File: src/rtl/square_seq_if.sv
// Request/response bundle for the sequential squarer: operand and start strobe in,
// full-width square and one-cycle finish pulse out.
interface square_seq_if #(
    parameter int BIT_WIDTH = 16
);
    logic                   start;
    logic [BIT_WIDTH-1:0]   x_in;
    logic [2*BIT_WIDTH-1:0] x_out;
    logic                   finish;

    modport master (
        output start,
        output x_in,
        input  x_out,
        input  finish
    );

    modport slave (
        input  start,
        input  x_in,
        output x_out,
        output finish
    );
endinterface

File: src/rtl/square_seq.sv
// Sequential shift-add squarer: one partial product per clock, fixed BIT_WIDTH-cycle latency.
// Define SQUARE_EARLY_EXIT_EN to stop as soon as the remaining multiplier bits are all zero.
module square_seq #(
    parameter int BIT_WIDTH = 16
) (
    input logic         clk,
    input logic         rst_n,
    square_seq_if.slave bus
);
    localparam int PW    = 2 * BIT_WIDTH;
    localparam int CNT_W = $clog2(BIT_WIDTH) + 1;
    localparam logic [CNT_W-1:0] LAST_CNT = CNT_W'(BIT_WIDTH - 1);

    typedef enum logic {IDLE, BUSY} state_t;

    state_t               state;
    state_t               state_nxt;
    logic [PW-1:0]        acc;
    logic [PW-1:0]        mcand;
    logic [BIT_WIDTH-1:0] mplier;
    logic [CNT_W-1:0]     cnt;
    logic [PW-1:0]        x_out_r;
    logic                 finish_r;

    logic                 accept;
    logic                 step;
    logic                 last_iter;
    logic [PW-1:0]        acc_sum;
    logic [BIT_WIDTH-1:0] mplier_shr;

    always_ff @(posedge clk) begin
        if (!rst_n) begin
            state <= IDLE;
        end else begin
            state <= state_nxt;
        end
    end

    always_comb begin
        state_nxt = state;
        case (state)
            IDLE: if (bus.start) state_nxt = BUSY;
            BUSY: if (last_iter) state_nxt = IDLE;
        endcase
    end

    // The adder never needs a carry-out: (2^W-1)^2 fits in 2W bits.
    always_comb begin
        accept     = 1'b0;
        step       = 1'b0;
        last_iter  = 1'b0;
        mplier_shr = mplier >> 1;
        acc_sum    = acc + (mplier[0] ? mcand : '0);
        case (state)
            IDLE: accept = bus.start;
            BUSY: begin
                step = 1'b1;
`ifdef SQUARE_EARLY_EXIT_EN
                last_iter = (cnt == LAST_CNT) || (mplier_shr == '0);
`else
                last_iter = (cnt == LAST_CNT);
`endif
            end
        endcase
    end

    always_ff @(posedge clk) begin
        if (!rst_n) begin
            acc      <= '0;
            mcand    <= '0;
            mplier   <= '0;
            cnt      <= '0;
            x_out_r  <= '0;
            finish_r <= 1'b0;
        end else begin
            finish_r <= 1'b0;
            if (accept) begin
                acc    <= '0;
                mcand  <= {{BIT_WIDTH{1'b0}}, bus.x_in};
                mplier <= bus.x_in;
                cnt    <= '0;
            end else if (step) begin
                acc    <= acc_sum;
                mcand  <= mcand << 1;
                mplier <= mplier_shr;
                cnt    <= cnt + 1'b1;
                if (last_iter) begin
                    x_out_r  <= acc_sum;
                    finish_r <= 1'b1;
                end
            end
        end
    end

    assign bus.x_out  = x_out_r;
    assign bus.finish = finish_r;
endmodule

File: src/flat_wrapper.sv
// flat-port wrapper written by rule: the top's interface ports become plain ports
module square_seq_flat 
#(
    parameter int BIT_WIDTH = 16
)
  (clk, rst_n, bus_start, bus_x_in, bus_x_out, bus_finish);
  square_seq_if #(.BIT_WIDTH(BIT_WIDTH)) bus_i ();
  input logic clk;
  input logic rst_n;
  input wire logic [$bits(bus_i.start)-1:0] bus_start;
  input wire logic [$bits(bus_i.x_in)-1:0] bus_x_in;
  output wire logic [$bits(bus_i.x_out)-1:0] bus_x_out;
  output wire logic [$bits(bus_i.finish)-1:0] bus_finish;
  assign bus_i.start = bus_start;
  assign bus_i.x_in = bus_x_in;
  assign bus_x_out = bus_i.x_out;
  assign bus_finish = bus_i.finish;
  square_seq #(.BIT_WIDTH(BIT_WIDTH)) u_core (.clk(clk), .rst_n(rst_n), .bus(bus_i));
endmodule
File: config.mk
export PLATFORM = asap7
export DESIGN_NAME = square_seq_flat
export DESIGN_NICKNAME = d
export VERILOG_FILES = /design/src/rtl/square_seq_if.sv /design/src/rtl/square_seq.sv /design/src/flat_wrapper.sv
export SDC_FILE = /design/constraint.sdc
export NUM_CORES = 1
export LEC_CHECK = 0
export ABC_AREA = 1
export ABC_CLOCK_PERIOD_IN_PS = 600
export BUFFER_PORTS_ARGS = -buffer_cell BUFx2_ASAP7_75t_R
export CAP_MARGIN = 20
export CORE_MARGIN = 1
export CORE_UTILIZATION = 35
export CORNER = BC
export CTS_BUF_LIST = BUFx8_ASAP7_75t_R
export CTS_CLUSTER_DIAMETER = 40
export DETAILED_ROUTE_END_ITERATION = 6
export GPL_TIMING_DRIVEN = 0
export MAX_ROUTING_LAYER = M5
export PLACE_DENSITY_LB_ADDON = 0.25
export SYNTH_ARGS = -nofsm -noshare
export SYNTH_HDL_FRONTEND = slang
export SYNTH_SLANG_ARGS = --single-unit
File: constraint.sdc
# times in ps, capacitances in fF
create_clock -name clk -period 600 [get_ports clk]
set_clock_uncertainty 10 [all_clocks]
set_input_delay 90 -clock clk [delete_from_list [all_inputs] [get_ports clk]]
set_output_delay 90 -clock clk [all_outputs]
set_load 5 [all_outputs]
## Yosys cells after proc, flatten, opt, wreduce, memory -nomap -nowiden

Cells that the tools add are included.

| word-level totals | value |
|---|---|
| latch bits | 0 |
| RAM bits | 0 |
| bits of input ports | 19 |
| register bits | 119 |
| memories kept | 0 |
| bits in read-only memories | 0 |

| cells by class | value |
|---|---|
| shifts and indexed selects | 0 |
| magnitude comparators | 0 |
| $add $sub $neg | 2 |
| divide/modulo/power cells | 0 |
| bitwise operators | 4 |
| multiply operators | 0 |
| muxes and demuxes | 12 |
| equal/unequal tests | 1 |
| reduce and logical (&&, ||, !) cells | 4 |

Operators with widths:

| cell | number |
|---|---|
| $mux 16 | 4 |
| $add 32x32->32 | 1 |
| $mux 32 | 1 |
| $mux 1 | 6 |
| $add 5x1->5 const B | 1 |
| $eq 5x4->1 const B | 1 |
| $not 1->1 | 4 |
| $reduce_and 3->1 | 1 |
| $reduce_or 3->1 | 1 |
| $pmux 1 s2 | 1 |
| $reduce_bool 2->1 | 1 |
| $reduce_or 2->1 | 1 |

## Longest topological paths before layout

Gate-level depths: netlist of run 1.

| depth | value |
|---|---|
| depth in word-level cells | 4 |
| depth in mapped cells | 14 |

## Worst setup path before layout of run 1

Ideal clock, no wire load.

| timing | value |
|---|---|
| path type | reg2reg |
| from | register u_core.mplier[0] |
| to | register u_core.acc[28] |
| cell stages (with the launch flop) | 14 |
| arrival time | 264.6 ps |
| setup slack | 313.6 ps |
| data required time | 578.3 ps |
| path through | DFFHQNx1 -> BUFx12f -> BUFx6f -> INVx1 -> NAND2x1 -> FAx1 -> NAND3x1 -> OAI21x1 -> NAND3x1 -> INVx2 -> OAI21x1 -> NAND2x1 -> XOR2x2 -> AOI21x1 |

| on the way | value |
|---|---|
| longest elaborated chain between the ends | 2 |

Ends and longest elaborated chain:

| element | RTL line | text |
|---|---|---|
| start, declared | square_seq.sv:20 | `logic [BIT_WIDTH-1:0] mplier;` |
| start signal, assigned | square_seq.sv:80 | `mplier <= bus.x_in;` |
| start signal, assigned | square_seq.sv:85 | `mplier <= mplier_shr;` |
| $mux 32 | square_seq.sv:53 | `acc_sum = acc + (mplier[0] ? mcand : '0);` |
| $add 32x32->32 | square_seq.sv:53 |  |
| end signal, assigned | square_seq.sv:83 | `acc <= acc_sum;` |
| end, declared | square_seq.sv:18 | `logic [PW-1:0] acc;` |

Every way passes these cells.
A chain may end at the register's enable or synchronous reset.

## Final worst setup path of run 1

| timing | value |
|---|---|
| from | register u_core.mplier[0] |
| to | register u_core.x_out_r[28] (netlist: u_core.bus.x_out[28]) |

| on the way | value |
|---|---|
| longest elaborated chain between the ends | 2 |

Ends and longest elaborated chain:

| element | RTL line | text |
|---|---|---|
| $mux 32 | square_seq.sv:53 |  |
| $add 32x32->32 | square_seq.sv:53 |  |
| end signal, assigned | square_seq.sv:88 | `x_out_r <= acc_sum;` |
| end, declared | square_seq.sv:22 | `logic [PW-1:0] x_out_r;` |

Every way passes these cells.

==> results.txt, run 1 <==
vias in the first global route: 7951
Worst R2R Start: u_core.mplier[0]
Compound-Gate Fraction of Synth Area: 0.300
Hold Startpoint: u_core.bus.x_out[14]
Mean Syn Cell Area: 0.121 um^2
global placer's final weighted congestion: 0.629
maximum clock rate: 3150 MHz
post-synthesis cell area: 129 um^2
Hold Path Depth: 1
Worst Hold Class: register to register
final setup fails: 0
total grt overflow: 0
Slew HR: 0.776
Num CTS Buffers: 17
flop-to-flop setup slack: 282 ps
critical path startpoint category: register
Die H: 21.2 um
final hold viol count: 0
Slew @ Worst Pin: 71.8 ps
DP Wirelength: 2320 um
fillcell total: 1826
via count: 8441
Clk pin slew, worst setup/hold paths: 14 ps
Hold Slack: 26.5 ps
post-synthesis simple-gate area fraction: 0.257
Syn Inst Count: 1060
unrepaired setup endpoints after global routing: no
Root Buffer: BUFx8
Clock Latency Late Sink: 51 ps
Die X: 21.2 um
crit path cell chain: BUFx12f -> BUFx6f -> INVx1 -> NAND2x1 -> FAx1 -> NAND3x1 -> OAI21x1 -> NAND3x1 -> INVx2 -> OAI21x1 -> NAND2x1 -> XOR2x2 -> AOI21x1
r2r endpoint: u_core.bus.x_out[28]
Starting Density: 0.356
Initial DRT Pass Iterations: 2
core area: 361 um^2
dominant synthesized flop cell: DFFHQNx1
R2R depth: 13
CP endpoint kind: register
LEAKAGE: 88.8 nW
CP arrival: 347 ps
Async SR Flop Fraction: 0
WP data required: 629 ps
Seq cells post-synth: 119
fin crit period: 318 ps
Final Power: 729 uW
outcome: finished clean
largest family of logic cells by synthesized area: compound AO/OA/AOI/OAI gates
post-cts resize count: 0
Worst Path Class, Setup: register to register
area grow syn2layout: 9.73%
Die Area: 448 um^2
Antenna Violating Nets Remaining: 0
PwrDens: 5170 nW/um^2
Total GRT Usage: 0.0991
most frequent cells in the layout: 154 x INVx1, 135 x AOI21x1, 126 x NOR2x1, 119 x DFFHQNx1, 110 x NAND2x1
Final nets: 1150
Synth Warn #: 1
crit path max fanout: 10
peak supply drop: 0.00174 V
Synth cell types: 26
first-pass GRT wire length: 4250 um
initial drt markers: 94
# port buffers: 51
H-tree depth: 4
pin count of the biggest net entering global routing: 17
I/O pin total: 52
fin crit share: 0.529
maximum root-to-sink buffer count: 2
max incr delay on CP: 43 ps
Avg Vias per Cell: 6.58
Hold Path End: u_core.bus.x_out[14]
clock sink total: 119
Seq/Total Area, Yosys: 0.270
Adder-Cell Fraction of Synth Area: 0.00159
ant diodes: 0
CTS tree: done
Max Slew Vio Count: 0
post-synthesis xor/xnor area fraction: 0.0885
hold_buf cts: 0
residual DRC count: 0
syn_nets: 1080
layout cell share with drive strength beyond 1: 0.301
DRT Wirelength: 2750 um
most common cell after layout, fill and taps aside: INVx1
FP Rows: 70
number of setup buffers added after CTS: 0
Crit-path slowest cell: DFFHQNx1
total negative slack: 0 ps
max-cap violation count: 0
wire per inst: 2.14 um
worst max path at each step:
stage / startpoint / endpoint / slack (ps) / cells past startpoint
after CTS: u_core.mplier[0] / u_core.bus.x_out[28] / 280 / 13
after detailed placement: u_core.mplier[0] / u_core.bus.x_out[28] / 283 / 13
after floorplan: u_core.mplier[0] / u_core.acc[28] / 314 / 13
after global routing: u_core.mplier[0] / u_core.bus.x_out[28] / 271 / 13
after global placement: u_core.mplier[0] / u_core.bus.x_out[28] / 283 / 13
final: u_core.mplier[0] / u_core.bus.x_out[28] / 282 / 13
power breakdown:
part / internal, mW / switching [mW]
Clock: 0.156 / 0.144
Sequential: 0.312 / 0.00936
Combinational: 0.0434 / 0.0641
registers in the layout, summed over array words and instances (netlist names):
signal and cells:
u_core.mcand 32, u_core.bus.x_out 32, u_core.bus.finish 1, u_core.cnt 5, u_core.mplier 16, u_core.acc 32, u_core.state 1
worst max-delay path: cells and delay by family, from the launching register on:
| family | cells | cell delay, ps |
|---|---|---|
| AND/OR/NAND/NOR | 4 | 81 |
| buffers and inverters | 4 | 64 |
| flip-flops | 1 | 43 |
| AO/OA/AOI/OAI | 3 | 40 |
| adder cells (fa/ha/maj) | 1 | 37 |
| XOR/XNOR | 1 | 24 |
stage by stage:
| stage | util | instances | cell area, um^2 | setup WS (ps) |
|---|---|---|---|---|
| detailed placement | 0.378 | 1251 | 136 | 283 |
| global route | 0.391 | 1283 | 141 | 271 |
| floorplan | - | 1060 | 129 | 314 |
| global placement | 0.378 | 1251 | 136 | 283 |
| finish | 0.391 | 1283 | 141 | 282 |
| CTS | 0.391 | 1283 | 141 | 280 |
cell usage after synthesis, types with 2 or more instances:
| library cell | n | area, um^2 |
|---|---|---|
| INVx1 | 154 | 6.74 |
| AOI21x1 | 135 | 15.7 |
| NOR2x1 | 126 | 11.0 |
| DFFHQNx1 | 119 | 34.7 |
| NAND2x1 | 110 | 9.62 |
| OAI21x1 | 74 | 8.63 |
| XOR2x2 | 70 | 11.2 |
| OA21x2 | 58 | 5.92 |
| AO21x1 | 44 | 3.85 |
| NOR2x2 | 40 | 5.83 |
| BUFx2 | 32 | 2.33 |
| NAND2x2 | 19 | 2.77 |
| OA22x2 | 15 | 2.19 |
| AO22x1 | 11 | 1.44 |
| INVx2 | 11 | 0.642 |
| NAND3x1 | 10 | 1.60 |
| AND2x2 | 8 | 0.700 |
| NOR3x1 | 6 | 0.962 |
| OAI22x1 | 5 | 0.729 |
| AND3x1 | 4 | 0.350 |
| BUFx12f | 3 | 0.787 |
| OR2x2 | 2 | 0.175 |
logic make-up (layout without fill, tap and decap cells):
kind of cell	count (synthesis)	after routing
adders and majority gates	1	1
AOI/OAI and AO/OA	343	343
xor gates and xnor gates	71	71
and+or+nand+nor	325	325
buffers and inverters	201	284
DFF	119	119
per-layer routing:
metal  part of all wire  track usage  wire (um)
M3                 0.48        0.150       1320
M7                    0            -          0
M5                0.017       0.0172         47
M6                    0            -          0
M4                0.034       0.0164         94
M2                 0.47        0.187       1280
area by class of cell:
cell class	instances	area [um^2]	share of cell area
clock inverters	13	1.39	0.00981
repair buffers	51	3.72	0.0263
inverters	165	7.38	0.0523
well taps	140	4.08	0.0289
clock buffers	19	3.32	0.0236
multi-input cells	740	83.3	0.590
plain buffers	36	3.27	0.0231
flip-flops and latches	119	34.7	0.246
(Power assumes the default switching activity.)
==> run 2: changes to the inputs <==
--- a/config.mk
+++ b/config.mk
@@ -6,7 +6,7 @@
 export NUM_CORES = 1
 export LEC_CHECK = 0
 export ABC_AREA = 1
-export ABC_CLOCK_PERIOD_IN_PS = 600
+export ABC_CLOCK_PERIOD_IN_PS = 300
 export BUFFER_PORTS_ARGS = -buffer_cell BUFx2_ASAP7_75t_R
 export CAP_MARGIN = 20
 export CORE_MARGIN = 1
==> constraint.sdc (replaced) <==
# times in ps, capacitances in fF
create_clock -name clk -period 300 [get_ports clk]
set_clock_uncertainty 10 [all_clocks]
set_input_delay 45 -clock clk [delete_from_list [all_inputs] [get_ports clk]]
set_output_delay 45 -clock clk [all_outputs]
set_load 5 [all_outputs]
==> run 2 against run 1 <==
  * Fmax rose by 11%
  * Clock-buffer cell count did not move
  * Flip-flop and latch count did not move
  * Largest power group unchanged
  * Critical path type unchanged
  * Critical endpoint unchanged
  * Largest cell class unchanged
  * Critical path depth did not move
==> results.txt, run 2 (synthesis gave the netlist of run 1 again) <==
layout cell share with drive strength beyond 1: 0.308 (+0.00713)
total negative slack: 0 ps (unchanged)
crit path setup slack, layout: 14.1 ps (-268 ps)
fin crit share: 0.953 (+0.424)
DRT Wirelength: 2750 um (+0.11%)
Total GRT Usage: 0.0993 (+0.000178)
core area: 361 um^2 (unchanged)
Clock Latency Late Sink: 51 ps (about the same)
global placer's final weighted congestion: 0.629 (unchanged)
Starting Density: 0.356 (unchanged)
most common cell after layout, fill and taps aside: INVx1
dpl ws: -16.6 ps (-300 ps)
maximum root-to-sink buffer count: 2 (unchanged)
most frequent cells in the layout: 153 x INVx1, 135 x AOI21x1, 125 x NOR2x1, 119 x DFFHQNx1, 108 x NAND2x1
# port buffers: 51 (unchanged)
Initial DRT Pass Iterations: 2 (unchanged)
ant diodes: 0 (unchanged)
via count: 8495 (+0.64%)
total grt overflow: 0 (unchanged)
WP data required: 329 ps (-300 ps)
Slew @ Worst Pin: 59.0 ps (-12.8 ps)
LEAKAGE: 89.6 nW (+0.94%)
GRT M3 Usage: 0.150 (+0.000397)
maximum clock rate: 3500 MHz (+11%)
fin crit period: 286 ps (-31.6 ps)
residual DRC count: 0 (unchanged)
Clk pin slew, worst setup/hold paths: 13 ps (about the same)
Die X: 21.2 um (unchanged)
first-pass GRT wire length: 4260 um (+0.24%)
final hold viol count: 0 (unchanged)
initial drt markers: 109 (+16%)
H-tree depth: 4 (unchanged)
area grow syn2layout: 10.3%
CTS tree: done
Max Slew Vio Count: 0 (unchanged)
M2 Routed Length: 1270 um (-0.70%)
unrepaired setup endpoints after global routing: no
Worst Path Class, Setup: register to register
wire per inst: 2.13 um (-0.36%)
final core occ: 0.393 (+0.00194)
critical path startpoint category: register
DP Wirelength: 2320 um (unchanged)
clock sink total: 119 (unchanged)
Post-Layout Inst Area: 142 um^2 (+0.50%)
PwrDens: 10300 nW/um^2 (+99%)
Num CTS Buffers: 17 (unchanged)
crit path max fanout: 10 (unchanged)
Antenna Violating Nets Remaining: 0 (unchanged)
Avg Vias per Cell: 6.59 (+0.17%)
Die H: 21.2 um (unchanged)
max-cap violation count: 0 (unchanged)
pin count of the biggest net entering global routing: 17 (unchanged)
FP Rows: 70 (unchanged)
Worst Hold Class: primary input to register
outcome: finished clean
peak supply drop: 0.00347 V (+99%)
I/O pin total: 52 (unchanged)
most used routing layer: M2
CP endpoint kind: register
Die Area: 448 um^2 (unchanged)
M4 usage: 0.0166 (+0.000172)
vias in the first global route: 7968 (+0.21%)
Root Buffer: BUFx8
Final nets: 1156 (+0.52%)
GR Util M2: 0.187 (about the same)
DP Area: 136 um^2 (unchanged)
final setup fails: 0 (unchanged)
Slew HR: 0.816 (+0.0400)
CP arrival: 315 ps (-32 ps)
M4 wire len: 101 um (+7.4%)
M3 wire len: 1330 um (+0.30%)
-- run 2: critical path, stage by stage (launching register included) --
cell and delay, ps:
DFFHQNx1 43, BUFx12f 19, BUFx6f 18, NOR2x2 13, NAND2x2 16, FAx1 23, NAND3x1 23, OAI21x1 16
NAND3x1 21, INVx2 12, OAI21x1 12, NAND2x1 11, XOR2x2 24, AOI21x1 9
-- run 2: final cells by class --
cell class,instances,area [um^2]
clock inverters,13,1.39
plain buffers,36,3.27
multi-input cells,740,83.5
fillers,1829,219
repair buffers,57,4.23
well taps,140,4.08
flip-flops and latches,119,34.7
inverters,165,7.39
clock buffers,19,3.32
-- run 2: power breakdown --
part           leakage [nW]  total, mW  internal, mW  switching [mW]
registers              19.5      0.643         0.624          0.0188
logic                  66.3      0.216        0.0873           0.129
clock network          3.79      0.600         0.313           0.287
-- run 2: path summary, 6_finish.rpt --
path | startpoint | end | cells past startpoint | slack (ps)
worst max-delay path | u_core.mplier[0] | u_core.bus.x_out[28] | 13 | 14
worst min-delay path | bus_x_in[15] | u_core.mplier[15] | 3 | 3
worst min register to register | u_core.bus.x_out[14] | u_core.bus.x_out[14] | 1 | 26
worst max register to register | u_core.mplier[0] | u_core.bus.x_out[28] | 13 | 14
-- run 2: what timing repair did --
item                       CTS  global route
hold buffers                 1             0
hold endpoints to repair     2             0
pin swaps                    3             5
setup endpoints to repair   12             2
setup buffers                3             2
resized for setup            1             3
-- run 2: stage by stage --
step	hold slack (ps)	std cells	total power, mW
after floorplan	25.1	1060	0.847
after global placement	26.4	1251	0.877
after detailed placement	26.6	1251	0.878
after CTS	0.734	1287	1.47
after global routing	1.17	1289	1.50
final	3.40	1289	1.46
-- run 2: per-layer routing --
layer  up-vias  part of all wire
M1        3535                 -
M2        4698              0.46
M3         208              0.48
M4          54             0.037
M5           0             0.017
M6           0                 0
M7           -                 0
==> run 3: changes to the inputs <==
--- a/config.mk
+++ b/config.mk
@@ -5,8 +5,7 @@
 export SDC_FILE = /design/constraint.sdc
 export NUM_CORES = 1
 export LEC_CHECK = 0
-export ABC_AREA = 1
-export ABC_CLOCK_PERIOD_IN_PS = 300
+export ABC_CLOCK_PERIOD_IN_PS = 360
 export BUFFER_PORTS_ARGS = -buffer_cell BUFx2_ASAP7_75t_R
 export CAP_MARGIN = 20
 export CORE_MARGIN = 1
@@ -16,7 +15,6 @@
 export CTS_CLUSTER_DIAMETER = 40
 export DETAILED_ROUTE_END_ITERATION = 6
 export GPL_TIMING_DRIVEN = 0
-export MAX_ROUTING_LAYER = M5
 export PLACE_DENSITY_LB_ADDON = 0.25
 export SYNTH_ARGS = -nofsm -noshare
 export SYNTH_HDL_FRONTEND = slang
==> constraint.sdc (replaced) <==
# times in ps, capacitances in fF
create_clock -name clk -period 360 [get_ports clk]
set_clock_uncertainty 10 [all_clocks]
set_input_delay 54 -clock clk [delete_from_list [all_inputs] [get_ports clk]]
set_output_delay 54 -clock clk [all_outputs]
set_load 5 [all_outputs]
==> run 3 against run 2 <==
  * Area after synthesis down 6.6%
  * First-iteration DRC count up 110%
  * Setup slack worse by 2.3 ps
  * Final area down 5.4%
  * Critical path depth unchanged
  * Utilization up 0.30 points
  * Critical path type unchanged
  * Critical endpoint is now u_core.acc[24]
  * Highest routed layer unchanged
==> results.txt, run 3 <==
outcome: finished clean
M3 wire len: 1550 um (+17%)
clock sink total: 119 (unchanged)
critical path startpoint category: register
Worst Path Class, Setup: register to register
total grt overflow: 0 (unchanged)
Avg Vias per Cell: 7.71 (+17%)
Async SR Flop Fraction: 0 (unchanged)
Inst Count DP: 1148 (-8.2%)
post-synthesis cell area: 120 um^2 (-6.6%)
Synth Warn #: 1 (unchanged)
Max Slew Vio Count: 0 (unchanged)
M4 wire len: 217 um (+110%)
CP endpoint kind: register
area grow syn2layout: 11.6%
via count: 9149 (+7.7%)
most common cell in the netlist: DFFHQNx1
max incr delay on CP: 38 ps (-6 ps)
wire per inst: 2.61 um (+23%)
LEAKAGE: 88.7 nW (-1.1%)
Seq cells post-synth: 119 (unchanged)
Clock Latency Late Sink: 50 ps (about the same)
Initial DRT Pass Iterations: 4 (+2)
Final nets: 1057 (-8.6%)
crit path max fanout: 8 (-2)
Crit-path slowest cell: DFFHQNx1
Clk pin slew, worst setup/hold paths: 14 ps (about the same)
Root Buffer: BUFx8
Total GRT Usage: 0.0886 (-0.0107)
Synth cell types: 47 (+81%)
Starting Density: 0.354 (-0.00157)
Slew HR: 0.783 (-0.0323)
DP Wirelength: 2350 um (+1.1%)
fillcell total: 1722 (-5.9%)
Post-Layout Inst Area: 134 um^2 (-5.4%)
Final Power: 1.26 mW (-14%)
maximum root-to-sink buffer count: 2 (unchanged)
syn_nets: 983 (-9.0%)
residual DRC count: 0 (unchanged)
FP Rows: 68 (-2.9%)
WP data required: 396 ps (+67 ps)
dominant synthesized flop cell: DFFHQNx1
Die X: 20.5 um (-3.0%)
Mean Syn Cell Area: 0.125 um^2 (+2.8%)
unrepaired setup endpoints after global routing: no
vias in the first global route: 8160 (+2.4%)
Synth area leader: DFFHQNx1
CP arrival: 384 ps (+69 ps)
H-tree depth: 4 (unchanged)
Seq/Total Area, Yosys: 0.289 (+0.0189)
DRT Wirelength: 3100 um (+13%)
# port buffers: 49 (-3.9%)
first-pass GRT wire length: 4620 um (+8.3%)
global placer's final weighted congestion: 0.579 (-8.0%)
M2 Routed Length: 1290 um (+1.7%)
CTS tree: done
top post-synthesis cells by area: DFFHQNx1 29%, XNOR2x2 7.1%, OA211x2 6.5%, NAND2x1 4.8%, NOR2x1 4.1%
most frequent cells in the layout: 119 x DFFHQNx1, 115 x BUFx2, 107 x INVx1, 67 x OA211x2, 66 x NAND2x1
synth cell count leaders: 119 x DFFHQNx1, 107 x INVx1, 67 x OA211x2
Num CTS Buffers: 17 (unchanged)
core area: 339 um^2 (-6.2%)
peak supply drop: 0.00321 V (-7.5%)
pin count of the biggest net entering global routing: 19 (+2)
Slew @ Worst Pin: 69.3 ps (+10.3 ps)
fin crit share: 0.967 (+0.0142)
initial drt markers: 234 (+110%)
maximum clock rate: 2870 MHz (-18%)
Die H: 20.5 um (-3.0%)
Die Area: 421 um^2 (-6.0%)
Worst Hold Class: primary input to register
I/O pin total: 52 (unchanged)
Synth top area share: 0.289 (+0.0189)
final hold viol count: 0 (unchanged)
multi-input logic area: 74.6 um^2 (-11%)
Layout Cells excl Fill: 1186 (-8.0%)
ant diodes: 0 (unchanged)
Syn Inst Count: 963 (-9.2%)
Hold Slack: 19.9 ps (+16.6 ps)
most common cell after layout, fill and taps aside: DFFHQNx1
DP Area: 129 um^2 (-5.8%)
fin crit period: 348 ps (+62.3 ps)
Antenna Violating Nets Remaining: 0 (unchanged)
final setup fails: 0 (unchanged)
PwrDens: 9410 nW/um^2 (-8.5%)
crit path cell chain: BUFx6f -> BUFx6f -> OR3x2 -> FAx1 -> INVx1 -> AO21x1 -> AO221x1 -> AO33x2 -> AO221x1 -> AO21x2 -> AO21x1 -> XNOR2x1 -> OA211x2
Storage cell area: 34.7 um^2 (unchanged)
max-cap violation count: 0 (unchanged)
layout cell share with drive strength beyond 1: 0.430 (+0.122)
==> run 3: final cells by class <==
class                   count  share of cell area
multi-input cells         659               0.557
flip-flops and latches    119               0.259
plain buffers              72              0.0417
inverters                 108              0.0353
repair buffers             60              0.0345
well taps                 136              0.0296
clock buffers              17              0.0222
clock inverters            15              0.0215
==> run 3: kinds of logic (layout without fill, tap and decap cells) <==
| group | Yosys count | after routing | synth area share |
|---|---|---|---|
| AOI/OAI and AO/OA | 269 | 269 | 0.276 |
| xor gates and xnor gates | 71 | 71 | 0.0951 |
| adders and majority gates | 23 | 23 | 0.0257 |
| buffers and inverters | 185 | 272 | 0.0901 |
| DFF | 119 | 119 | 0.289 |
| and+or+nand+nor | 296 | 296 | 0.225 |
==> run 3: routing by layer <==
layer	part of all wire	GRT usage
M7	0	0
M6	0	0
M5	0.013	0.0141
M4	0.070	0.0215
M3	0.50	0.184
M2	0.42	0.208
==> run 3: repair_timing <==
action                                  CTS  global route
endpoints found under the setup margin   27             9
pin swaps                                 7             8
hold buffers                              0             0
gates cloned                              2             0
setup buffers                             6             3
endpoints found under the hold margin     0             0
gates resized for setup                   2             0
==> run 3: report_power, final <==
part	internal [mW]	total, mW	switching [mW]
Sequential	0.521	0.536	0.0143
Clock	0.248	0.517	0.268
Combinational	0.0883	0.209	0.121
==> run 3: final timing paths <==
path	start	endpoint	slack [ps]	depth (start not counted)
worst max-delay path	u_core.mplier[0]	u_core.acc[24]	12	13
worst min-delay path	bus_x_in[0]	u_core.mcand[0]	20	4
worst max register to register	u_core.mplier[0]	u_core.acc[24]	12	13
worst min register to register	u_core.bus.x_out[14]	u_core.bus.x_out[14]	25	1
==> run 3: worst max-delay path: cells and delay by family, from the launching register on <==
family / cells / cell delay [ps]
AOI/OAI and AO/OA: 7 / 175
DFF: 1 / 38
adders and majority gates: 1 / 16
and+or+nand+nor: 1 / 27
xor gates and xnor gates: 1 / 20
buffers and inverters: 3 / 52
==> run 3: per-stage QoR <==
step                      TNS, ps  setup slack [ps]   util
after detailed placement    -1563             -85.2  0.379
after CTS                       0              1.38  0.396
after global routing            0              6.00  0.396
after floorplan              -465             -35.6      -
final                           0              11.8  0.396
after global placement      -1582             -86.1  0.379
